--- config.mk ---
export PLATFORM = asap7
export DESIGN_NAME = mem_access_unit
export DESIGN_NICKNAME = d
export VERILOG_FILES = /design/src/rtl/mem_access_unit.sv
export SDC_FILE = /design/constraint.sdc
export NUM_CORES = 1
export LEC_CHECK = 0
export BUFFER_PORTS_ARGS = -buffer_cell BUFx3_ASAP7_75t_R
export CAP_MARGIN = 30
export CORE_MARGIN = 0.5
export CORE_UTILIZATION = 54
export CORNER = BC
export CTS_CLUSTER_SIZE = 16
export DETAILED_ROUTE_END_ITERATION = 6
export PLACE_DENSITY = 0.82
export RECOVER_POWER = 25
export SETUP_SLACK_MARGIN = 50.0
export SYNTH_ARGS = -nofsm -noshare
export SYNTH_HDL_FRONTEND = slang
export SYNTH_SLANG_ARGS = --single-unit
--- constraint.sdc ---
# times in ps, capacitances in fF
create_clock -name clk -period 370 [get_ports clk]
set_input_delay 74 -clock clk [delete_from_list [all_inputs] [get_ports clk]]
set_output_delay 74 -clock clk [all_outputs]
set_load 1 [all_outputs]
--- src/rtl/mem_access_unit.sv ---
// Memory-stage load/store engine: alignment/mode checks, word-wide req/ack bus
// with byte enables, load extraction with sign/zero extension, and a bus timeout.
module mem_access_unit #(
  parameter int unsigned TIMEOUT_CYCLES = 255
) (
  input  logic        clk,
  input  logic        rst,
  input  logic        valid,
  input  logic        load,
  input  logic        store,
  input  logic [2:0]  memory_mode,
  input  logic [31:0] addr,
  input  logic [31:0] wdata,
  output logic        stall,
  output logic        done,
  output logic        fault,
  output logic [1:0]  fault_cause,
  output logic [31:0] rdata,
  output logic        mem_req,
  output logic        mem_we,
  output logic [31:0] mem_addr,
  output logic [3:0]  mem_be,
  output logic [31:0] mem_wdata,
  input  logic        mem_ack,
  input  logic [31:0] mem_rdata,
  output logic [1:0]  dbg_state
);

  localparam logic [1:0] S_IDLE = 2'd0;
  localparam logic [1:0] S_REQ  = 2'd1;
  localparam logic [1:0] S_DONE = 2'd2;

  localparam logic [15:0] TMO_LAST = 16'(TIMEOUT_CYCLES - 1);

  localparam logic [1:0] CAUSE_NONE     = 2'b00;
  localparam logic [1:0] CAUSE_MISALIGN = 2'b01;
  localparam logic [1:0] CAUSE_ILLEGAL  = 2'b10;
  localparam logic [1:0] CAUSE_TIMEOUT  = 2'b11;

  logic [1:0]  state;
  logic [2:0]  mode_r;
  logic [1:0]  lane_r;
  logic        fault_r;
  logic [1:0]  cause_r;
  logic [15:0] tmo_cnt;

  logic        start;
  logic        mode_illegal;
  logic        misaligned;
  logic [3:0]  be_n;
  logic [31:0] wd_n;
  logic [7:0]  ld_byte;
  logic [15:0] ld_half;
  logic [31:0] ld_ext;

  // Handshakes: the stage offers an op with valid and is accepted on the edge
  // where start is high (stall doubles as "not ready for the next op"); on the
  // bus, mem_req and its attributes stay stable until the edge that sees mem_ack.
  assign start       = (state == S_IDLE) & valid & (load | store);
  assign stall       = start | (state == S_REQ);
  assign mem_req     = (state == S_REQ);
  assign done        = (state == S_DONE);
  assign fault       = done & fault_r;
  assign fault_cause = done ? cause_r : CAUSE_NONE;
  assign dbg_state   = state;

  always_comb begin
    mode_illegal = 1'b0;
    misaligned   = 1'b0;
    be_n         = 4'b0000;
    wd_n         = wdata;
    case (memory_mode)
      3'b000, 3'b100: begin
        be_n = 4'b0001 << addr[1:0];
        wd_n = {4{wdata[7:0]}};
      end
      3'b001, 3'b101: begin
        be_n       = addr[1] ? 4'b1100 : 4'b0011;
        wd_n       = {2{wdata[15:0]}};
        misaligned = addr[0];
      end
      3'b011: begin
        be_n       = 4'b1111;
        misaligned = (addr[1:0] != 2'b00);
      end
      default: mode_illegal = 1'b1;
    endcase
  end

  // Load result is formed from the lane captured at start, not the live address.
  always_comb begin
    ld_byte = mem_rdata[8*lane_r +: 8];
    ld_half = lane_r[1] ? mem_rdata[31:16] : mem_rdata[15:0];
    case (mode_r)
      3'b000:  ld_ext = {{24{ld_byte[7]}}, ld_byte};
      3'b100:  ld_ext = {24'h0, ld_byte};
      3'b001:  ld_ext = {{16{ld_half[15]}}, ld_half};
      3'b101:  ld_ext = {16'h0, ld_half};
      default: ld_ext = mem_rdata;
    endcase
  end

  always_ff @(posedge clk or posedge rst) begin
    if (rst) begin
      state     <= S_IDLE;
      mode_r    <= 3'b000;
      lane_r    <= 2'b00;
      fault_r   <= 1'b0;
      cause_r   <= CAUSE_NONE;
      tmo_cnt   <= 16'h0;
      rdata     <= 32'h0;
      mem_we    <= 1'b0;
      mem_addr  <= 32'h0;
      mem_be    <= 4'b0000;
      mem_wdata <= 32'h0;
    end else begin
      case (state)
        S_IDLE: begin
          if (start) begin
            mode_r <= memory_mode;
            lane_r <= addr[1:0];
            if (mode_illegal) begin
              fault_r <= 1'b1;
              cause_r <= CAUSE_ILLEGAL;
              state   <= S_DONE;
            end else if (misaligned) begin
              fault_r <= 1'b1;
              cause_r <= CAUSE_MISALIGN;
              state   <= S_DONE;
            end else begin
              fault_r   <= 1'b0;
              cause_r   <= CAUSE_NONE;
              mem_we    <= store;
              mem_addr  <= {addr[31:2], 2'b00};
              mem_be    <= be_n;
              mem_wdata <= wd_n;
              tmo_cnt   <= 16'h0;
              state     <= S_REQ;
            end
          end
        end
        S_REQ: begin
          if (mem_ack) begin
            if (!mem_we) rdata <= ld_ext;
            state <= S_DONE;
          end else if (tmo_cnt == TMO_LAST) begin
            fault_r <= 1'b1;
            cause_r <= CAUSE_TIMEOUT;
            state   <= S_DONE;
          end else begin
            tmo_cnt <= tmo_cnt + 16'h1;
          end
        end
        S_DONE:  state <= S_IDLE;
        default: state <= S_IDLE;
      endcase
    end
  end

endmodule

# == After elaboration in Yosys (flattened, before gate mapping) ==
# Index checks and enable logic that the tools add are counted.
# classes
mux,31
add_sub_neg,1
n_eq_ne,17
shift,2
reduce_logical,14
bitwise_logic,7
# op_table
op,count
one-hot mux 32 bit (4 select lines),1
two-way mux 16 bit,6
one-hot mux 32 bit (2 select lines),1
one-hot mux 16 bit (2 select lines),1
indexed part select 32 x 6 -> 8 bit,1
two-way mux 2 bit,10
adder 16 x 1 -> 16 bit (second input constant),1
== test 16 x 8 -> 1 bit (second input constant),1
== test 3 bit (second input constant),4
one-hot mux 4 bit (3 select lines),1
inequality test 2 bit (second input constant),5
one-hot mux 2 bit (2 select lines),2
AND reduction 4 bit,2
== test 3 x 1 -> 1 bit (second input constant),2
logical NOT 3 bit,2
two-way mux 1 bit,6
AND reduction 6 bit,1
OR reduction 5 bit,1
two-way mux 4 bit,1
one-hot mux 1 bit (2 select lines),2
AND reduction 2 bit,2
nonzero test 2 bit,2
OR reduction 2 bit,2
left shift 1 x 2 -> 4 bit (first input constant),1
other kinds (10),14
# word_totals
wordCells,83
regBits,125

# == Longest topological paths before layout ==
# Gate-level depths: netlist of the first run.
# depth
ltp_word,7
ltp_mapped,9
ltp_nobuf,7

# == Worst setup path before layout of the first run ==
# No wires, ideal clock.
# synth_timing
kind,input-to-reg
startpoint,input port memory_mode[0]
endpoint,register mem_be[2]
arrival_ps,232.4
path_stages,8
n_path_buf,3
slack_ps,122.9
required_time_ps,355.3
path_cell_list,BUFx4f > INVx2 > AOI211x1 > OA21x2 > NAND2x1 > BUFx3 > BUFx2 > OA21x2
# synth_via
elab_chain_cells,5
# synth_rtl
item,line,source
start: declaration,11,"input logic [2:0] memory_mode,"
== test 3 x 1 -> 1 bit / == test 3 bit (equally long branches),72,case (memory_mode)
OR reduction 2 bit,n/a,
one-hot mux 1 bit (2 select lines),72,
inverter 1 bit (no source line),n/a,
AND reduction 4 bit (no source line),n/a,
end signal: assignment,135,mem_be <= be_n;
end: declaration,22,"output logic [3:0] mem_be,"
# Several ways; a longest one is shown, not always the timed one.
# A chain may end at the register's enable or synchronous reset.

# == Final worst setup path of the first run ==
# layout_timing
startpoint,register state[0] (netlist: dbg_state[0])
endpoint,output port mem_req
# layout_via
elab_chain_cells,1
# layout_rtl
item,line,source
start: declaration,40,logic [1:0] state;
start signal: assignment,105,state <= S_IDLE;
start signal: assignment,125,state <= S_DONE;
start signal: assignment,129,state <= S_DONE;
== test 2 x 1 -> 1 bit,61,assign mem_req = (state == S_REQ);
end: declaration,19,"output logic mem_req,"
# Every way passes these cells.

==> results of run 1 <==
-- registers in the layout (all words and copies together), names as in the netlist --
name       flops
rdata         32
cause_r        2
mem_wdata     32
mem_be         4
mode_r         3
mem_addr      30
tmo_cnt       16
lane_r         2
dbg_state      2
fault_r        1
mem_we         1
-- cells by family after synthesis --
kind of cell | after synthesis | share of synthesized area [%]
AO/OA/AOI/OAI | 233 | 26.3
AND/OR/NAND/NOR | 177 | 16.4
buffers and inverters | 173 | 9.23
flip-flops | 125 | 48.0
other | 2 | 0.0886
-- worst max path at each step --
stage,start,endpoint,slack (ps),depth (start not counted)
after global routing,dbg_state[0],mem_req,57,4
after global placement,memory_mode[0],mem_addr[17],62,8
after floorplan,rst,cause_r[0],64,1
after CTS,dbg_state[0],mem_req,66,4
after detailed placement,memory_mode[0],mem_addr[15],58,8
final,dbg_state[0],mem_req,64,4
-- cells in the mapped netlist (12+ instances only) --
library cell / count
INVx1: 128
DFFASRHQNx1: 125
OA21x2: 86
NAND2x1: 62
OR2x2: 45
AO21x1: 38
BUFx2: 35
AOI21x1: 30
OA211x2: 29
AOI22x1: 22
OR3x1: 17
AND2x2: 12
AND3x1: 12
OAI21x1: 12
-- layer usage --
layer	track usage, %	up-vias
M6	0	0
M1	-	2840
M5	4.26	0
M7	0	-
M2	30.0	4073
M4	4.34	116
M3	23.8	603
-- final cells by class --
cell class,instances,share of cell area [%]
well taps,98,2.24
clock buffers,19,2.91
inverters,130,4.47
repair buffers,220,15.1
flip-flops and latches,125,37.1
clock inverters,12,0.833
tie cells,127,4.35
multi-input cells,410,33.0
-- worst register-to-register path: cells and delay by family, from the launching register on --
family,cells,stage delay [ps]
compound gates,4,105
simple gates,2,62
flops,1,60
buf+inv,1,41
-- power by group --
part           internal [mW]  switching (mW)
clock                  0.299           0.228
combinational          0.707           0.575
sequential             0.847           0.154
total                   1.85           0.957
==> flow_summary.json, run 1 <==
{
  "status": "complete, no violations",
  "synth_top_cell_area_share_pct": 48.0,
  "maxCapViolCount": 0,
  "vias": 7632,
  "antenna_left": 0,
  "power_density_nw_per_um2": 22000,
  "crit_required_ps": 296,
  "reg2reg_slack_ps": 87,
  "cts_buffer_depth": 2,
  "routed.top_layer": "M5",
  "cts_hold_buf": 0,
  "synthCells": 710,
  "ys.flop_type": "DFFASRHQNx1",
  "synth_area_leaders": "DFFASRHQNx1 (48%), OA21x2 (8.9%), INVx1 (5.7%)",
  "synth_cell_types": 35,
  "worstPathArrival_ps": 232,
  "whs_endpoint": "rdata[26]",
  "yosys_warnings": 1,
  "power.total_mw": 2.81,
  "grt_use_total_pct": 12.6,
  "routed_wl_mm": 2.12,
  "dp_hpwl_mm": 1.62,
  "nFillCells": 1007,
  "chipWidth_um": 14.5,
  "grt_max_degree": 63,
  "rsz0062_at_grt": "false",
  "placed_area_sq_um": 123,
  "rr_worst_depth": 7,
  "synthArstFlopShare_pct": 100,
  "postLayoutCellArea_sq_um": 128,
  "crit_family": "flip-flops",
  "relSlewSlack_pct": 43.5,
  "ys_ff_latch": 125,
  "cp_max_fo": 16,
  "slew_violations": 0,
  "period_share_pct": 82.8,
  "final_cells": 1141,
  "ctsResizeCount": 0,
  "seq_area_frac_synth_pct": 48.0,
  "drc": 0,
  "dp.cells": 1110,
  "worstSetupPathType": "reg2out",
  "slowest_stage": "DFFASRHQNx1",
  "min_path_cells": 3,
  "pre_cts_ws_ps": 57.9,
  "dieArea_sq_um": 211,
  "via_per_inst": 6.69,
  "fin_ws_ps": 63.6,
  "diodes": 0,
  "multi_input_area_sq_um": 42.2,
  "slowest_delay_ps": 60,
  "core_sq_um": 178,
  "firstDrtPassIters": 4,
  "die_h_um": 14.5,
  "setup_tns_ps": 0,
  "syn_area_sq_um": 98.8,
  "reg2reg_to": "mem_addr[15]",
  "setup_violations": 0,
  "layout_commonest_cell": "BUFx3",
  "fin_skew_ps": 3.45,
  "cp-end-kind": "primary output",
  "syn_to_final_growth_pct": 29.4,
  "synth_area_leader_cell": "DFFASRHQNx1",
  "rows": 49,
  "initial_core_util_pct": 55.5,
  "leakagePower_nw": 68.7,
  "ir_worst_vdd_mv": 5.47,
  "utilization_pct": 71.8,
  "h-tree-depth": 4,
  "tightest_slew_ps": 181,
  "route.m3.wl_mm": 1.00,
  "cts_made_buffers": 17,
  "grt_pass1_wl_mm": 3.40,
  "finalCriticalPeriod_ps": 306,
  "worstPathCellList": "INVx2 > NAND2x1 > INVx1 > BUFx3",
  "clk_pin_slew_ps": 11,
  "reg2reg_from": "dbg_state[0]",
  "hold_path_class": "in2reg",
  "port-buffer-count": 211,
  "post-cts-setup-buffers": 0,
  "cts_tree": "done",
  "wl_m2_um": 751,
  "boundaryPins": 214,
  "drtIter0Drc": 228,
  "crit_buf_inv": 3,
  "overflow": 0,
  "syn_avg_cell_area_sq_um": 0.139,
  "clkLatencyLatePin_ps": 61,
  "layout_common_cells": "BUFx3 (215), INVx1 (128), DFFASRHQNx1 (125), TIEHIx1 (125), OA21x2 (86)",
  "layout.nets": 1136,
  "layout-drive-gt1-share_pct": 42.0,
  "start_kind": "flop",
  "finalHoldViolCount": 0,
  "wl_per_cell_um": 1.86,
  "root_buffer": "BUFx4",
  "min_from": "mem_rdata[26]",
  "seq_area_sq_um": 47.4,
  "grt_pass1_vias": 7031,
  "gp_congestion": 0.579,
  "clkSinkCount": 125,
  "hold_slack_ps": 26.3,
  "max_freq_mhz": 3260,
  "route.m4.wl_um": 277
}
(Power assumes the default switching activity.)
==> run 2: changes to the inputs <==
CORE_UTILIZATION = 49   (was 54)
PLACE_DENSITY = 0.79   (was 0.82)
clock period = 280 ps   (was 370 ps; I/O delays follow)
==> run 2 against run 1 <==
Register-to-register slack got worse by 33 ps; critical path depth rose by 2; non-clock buffer count rose by 25; flip-flop and latch count did not move.
==> flow_summary.json, run 2 (same netlist as run 1, synthesis figures left out) <==
{
  "status": "complete, no violations",
  "initial_core_util_pct": 49.7,
  "grt_pass1_wl_mm": 3.45,
  "cp_max_fo": 5,
  "firstDrtPassIters": 4,
  "power_density_nw_per_um2": 29300,
  "maxCapViolCount": 0,
  "reg_top3": "mem_wdata: 32 flops, rdata: 32 flops, mem_addr: 30 flops",
  "layout-drive-gt1-share_pct": 43.8,
  "via_per_inst": 6.63,
  "grt_max_degree": 44,
  "h-tree-depth": 4,
  "vias": 7774,
  "worstPathCellList": "BUFx6f > INVx4 > NAND2x2 > BUFx6f > NAND2x2 > BUFx3",
  "ir_worst_vdd_mv": 6.59,
  "clk_pin_slew_ps": 12,
  "grt_pass1_vias": 7066,
  "routed_wl_mm": 2.21,
  "tightest_slew_ps": 248,
  "relSlewSlack_pct": 22.4,
  "fin_skew_ps": 3.86,
  "rsz0062_at_grt": "true",
  "wl_per_cell_um": 1.89,
  "port-buffer-count": 211,
  "slowest_stage": "DFFASRHQNx1",
  "crit_buf_inv": 4,
  "rows": 52,
  "slowest_delay_ps": 47,
  "core_sq_um": 199,
  "syn_to_final_growth_pct": 32.9,
  "nFillCells": 1035,
  "slew_violations": 0,
  "crit_required_ps": 224,
  "worstSetupPathType": "reg2out",
  "cts_buffer_depth": 2,
  "worstPathArrival_ps": 177,
  "finalHoldViolCount": 0,
  "period_share_pct": 83.3,
  "utilization_pct": 66.1,
  "cts_tree": "done",
  "grt_use_total_pct": 11.7,
  "finalCriticalPeriod_ps": 233,
  "chipWidth_um": 15.2,
  "cts_made_buffers": 17,
  "diodes": 0,
  "layout_common_cells": "BUFx3 (235), INVx1 (128), DFFASRHQNx1 (125), TIEHIx1 (125), OA21x2 (86)",
  "cp-end-kind": "primary output",
  "overflow": 0,
  "setup_violations": 0,
  "dp_hpwl_mm": 1.66,
  "max_freq_mhz": 4290,
  "layout.nets": 1162,
  "leakagePower_nw": 72.8,
  "antenna_left": 0,
  "clkLatencyLatePin_ps": 62,
  "setup_tns_ps": 0,
  "start_kind": "flop",
  "layout_commonest_cell": "BUFx3",
  "die_h_um": 15.2,
  "drtIter0Drc": 207,
  "drc": 0,
  "boundaryPins": 214,
  "clkSinkCount": 125,
  "dieArea_sq_um": 231,
  "hold_path_class": "in2reg",
  "crit_family": "buffers and inverters",
  "gp_congestion": 0.574,
  "root_buffer": "BUFx4"
}
## run 2: per-stage QoR
step,total power [mW],cell area [sq um],hold WS (ps),cells,setup WS [ps]
2_1_floorplan,2.45,104,37.2,835,51.0
3_3_place_gp,3.03,124,38.1,1124,29.2
3_5_place_dp,3.05,124,38.3,1124,25.8
4_1_cts,3.83,131,6.55,1167,45.2
5_1_grt,3.97,131,5.53,1173,41.6
6_report,3.85,131,8.15,1173,46.8
## run 2: layout make-up
class,instances,area [sq um],area share (%)
Sequential cell,125,47.4,36.1
Multi-Input combinational cell,411,42.7,32.5
Timing Repair Buffer,245,21.8,16.6
Inverter,130,5.74,4.38
Tie cell,127,5.55,4.23
Clock buffer,20,4.01,3.05
Tap cell,104,3.03,2.31
Clock inverter,11,1.01,0.766
## run 2: worst paths after layout
path	end	slack, ps	cells after the start	startpoint
setup / recovery	stall	47	6	dbg_state[0]
hold / removal	rdata[26]	8	3	mem_rdata[26]
setup reg to reg	mem_addr[22]	54	7	dbg_state[0]
hold reg to reg	rdata[15]	38	1	rdata[15]
max in group asynchronous	mem_wdata[12]	93	3	rst
min in group asynchronous	mem_addr[30]	45	2	rst
## run 2: what timing repair did
item / CTS / global route
cloned: 0 / 1
hold buffers: 0 / 0
setup endpoints to repair: 37 / 56
pin swaps: 5 / 2
setup buffers: 12 / 5
resized for setup: 9 / 8
## run 2: power by group
part | internal (mW) | total (mW) | leakage, nW | switching, mW
logic | 0.999 | 1.81 | 53.2 | 0.813
registers | 1.12 | 1.30 | 15.0 | 0.184
clock network | 0.425 | 0.731 | 4.58 | 0.305
total | 2.54 | 3.85 | 72.8 | 1.30
## run 2: layer usage
metal	up-vias	GRT usage (%)	wire (um)
M3	655	21.7	1030
M7	-	0	0
M5	2	3.64	92
M1	2893	-	-
M2	4090	28.4	762
M4	134	4.35	327
M6	0	0	0
## run 2: worst reg2reg max path: cells and delay by family, from the launching register on
family	cells	stage delay, ps
flip-flops	1	47
buffers and inverters	1	29
AND/OR/NAND/NOR	2	42
AO/OA/AOI/OAI	4	95
==> run 3: changes to the inputs <==
ABC_AREA = 1   (was unset)
CORE_UTILIZATION = 55   (was 49)
PLACE_DENSITY = 0.83   (was 0.79)
clock period = 220 ps   (was 280 ps; I/O delays follow)
==> run 3 against run 2 <==
The run now ends with setup timing unresolved; total power rose by 58%; clock power rose by 33%; worst hold slack got worse by 4.8 ps; sequential share of layout area fell by 8.7 points; flip-flop and latch count did not move; synthesized cell count rose by 13%; combinational power rose by 90%; count of clock-buffer cells in the layout rose by 7; critical path depth fell by 1; largest power group unchanged.
==> flow_summary.json, run 3 <==
{
  "synth_cell_types": 30,
  "max_freq_mhz": 4530,
  "drtIter0Drc": 157,
  "pwr-share-seq_pct": 27.4,
  "finalCriticalPeriod_ps": 221,
  "vias": 10242,
  "start_kind": "flop",
  "crit_required_ps": 176,
  "syn_area_sq_um": 109,
  "leakagePower_nw": 105,
  "via_per_inst": 6.80,
  "worstPathArrival_ps": 177,
  "drc": 0,
  "ys_ff_latch": 125,
  "overflow": 0,
  "wl_per_cell_um": 2.25,
  "grt_pass1_wl_mm": 4.37,
  "slowest_stage": "DFFASRHQNx1",
  "fin_skew_ps": 3.64,
  "hold_slack_ps": 3.40,
  "finalHoldViolCount": 0,
  "yosys_warnings": 1,
  "reg2reg_slack_ps": 9,
  "die_h_um": 15.1,
  "tightest_slew_ps": 289,
  "route.m4.wl_um": 451,
  "synth_area_leaders": "DFFASRHQNx1 (43%), OAI21x1 (13%), NAND2x1 (10%)",
  "gp_congestion": 0.567,
  "slew_violations": 0,
  "reg_top3": "mem_wdata: 32 flops, rdata: 32 flops, mem_addr: 30 flops",
  "dieArea_sq_um": 228,
  "route.m3.wl_mm": 1.84,
  "synthCells": 804,
  "violations": "setup timing",
  "wl_m2_um": 950,
  "setup_violations": 1,
  "worstPathCellList": "BUFx3 > NAND2x2 > NOR2x2 > AO21x1 > BUFx3",
  "dp_hpwl_mm": 1.78,
  "boundaryPins": 214,
  "hold_path_class": "in2reg",
  "worstSetupPathType": "reg2out",
  "ir_worst_vdd_mv": 12.3,
  "switchingPower_mw": 2.25,
  "maxCapViolCount": 0,
  "diodes": 0,
  "grt_max_degree": 46,
  "layout.nets": 1495,
  "pwr-share-comb_pct": 56.6,
  "cts_made_buffers": 17,
  "synthArstFlopShare_pct": 100,
  "grt_pass1_vias": 8920,
  "cp-end-kind": "primary output",
  "netSwitchingFraction_pct": 37.1,
  "cts_buffer_depth": 2,
  "slowest_delay_ps": 43,
  "synth_top_cell_area_share_pct": 43.4,
  "status": "complete, but fails checks",
  "root_buffer": "BUFx4",
  "seq_area_frac_synth_pct": 43.4,
  "grt_use_total_pct": 15.1,
  "crit_top_cell": "BUFx3",
  "antenna_left": 0,
  "cts_tree": "done",
  "firstDrtPassIters": 4,
  "rows": 52,
  "syn_to_final_growth_pct": 58.6,
  "layout_common_cells": "BUFx3 (352), INVx1 (127), DFFASRHQNx1 (125), TIEHIx1 (125), OAI21x1 (117)",
  "nFillCells": 657,
  "clk_pin_slew_ps": 11,
  "utilization_pct": 87.8,
  "synth.most_common_cell": "INVx1",
  "port-buffer-count": 211,
  "clkPwrFrac_pct": 16.0,
  "syn_avg_cell_area_sq_um": 0.136,
  "power_density_nw_per_um2": 35000,
  "ys.flop_type": "DFFASRHQNx1",
  "fin_ws_ps": -0.965,
  "rsz0062_at_grt": "true",
  "setup_tns_ps": -0.965,
  "chipWidth_um": 15.1,
  "relSlewSlack_pct": 9.64,
  "layout_commonest_cell": "BUFx3",
  "yosys-top-cells-count": "INVx1 (146), NAND2x1 (128), DFFASRHQNx1 (125)",
  "routed_wl_mm": 3.39,
  "core_sq_um": 197,
  "clkSinkCount": 125,
  "clkLatencyLatePin_ps": 62,
  "cp_max_fo": 2,
  "h-tree-depth": 4,
  "internal_power_mw": 3.82,
  "period_share_pct": 100,
  "power.total_mw": 6.07,
  "initial_core_util_pct": 55.4,
  "layout-drive-gt1-share_pct": 48.4,
  "synth_area_leader_cell": "DFFASRHQNx1"
}
-- run 3: path summary, 6_finish.rpt --
check                                   from      endpoint  cells past startpoint
worst max-delay path            dbg_state[0]         stall                      5
worst min-delay path                addr[18]  mem_addr[18]                      4
worst max register to register  dbg_state[1]     rdata[14]                     10
worst min register to register  mem_addr[26]  mem_addr[26]                      1
max in group asynchronous                rst   tmo_cnt[11]                      4
min in group asynchronous                rst  mem_addr[16]                      3
-- run 3: cells by family (layout without fill, tap and decap cells) --
kind of cell	after synthesis	after routing	synth area share, %
compound gates	251	251	27.1
xor+xnor	4	4	0.588
buf+inv	195	666	9.87
flops	125	125	43.4
other cells	2	127	0.0802
simple gates	227	229	18.9
-- run 3: stage by stage --
step	worst slack [ps]	cells	area [sq um]
CTS	3.40	1436	160
global route	-5.72	1506	173
finish	-0.965	1506	173
detailed placement	2.81	1235	137
floorplan	17.7	929	117
global placement	6.12	1235	137
-- run 3: final cells by class --
class                   instances  area [sq um]  share of cell area (%)
flip-flops and latches        125          47.4                    27.4
tie cells                     127          5.55                    3.21
repair buffers                480          47.6                    27.5
clock inverters                 4         0.292                   0.169
inverters                     155          7.38                    4.26
well taps                     104          3.03                    1.75
clock buffers                  27          4.93                    2.85
multi-input cells             484          56.9                    32.9
-- run 3: repair_timing --
action	CTS	global route
endpoints found under the hold margin	62	2
hold buffers	58	2
resized for setup	71	145
endpoints found under the setup margin	228	227
pin swaps	16	60
setup buffers	101	60
cloned	11	8
-- run 3: worst max-delay path, delay by kind of cell, from the launching register on --
family | cells | cell delay, ps
flip-flops | 1 | 43
buffers and inverters | 2 | 32
AND/OR/NAND/NOR | 2 | 20
AO/OA/AOI/OAI | 1 | 19
-- run 3: power by group through the flow --
stage	Clock, mW	Sequential (mW)	Combinational (mW)
2_1_floorplan	0	1.69	1.50
3_3_place_gp	0	1.72	2.17
3_5_place_dp	0	1.73	2.19
4_1_cts	0.966	1.64	2.86
5_1_grt	1.00	1.68	3.53
6_report	0.973	1.66	3.43
-- run 3: per-layer routing --
metal	GRT usage [%]	part of all wire, %
M4	4.30	13
M7	0	0
M5	4.07	4.4
M3	31.8	54
M6	0	0
M2	33.4	28
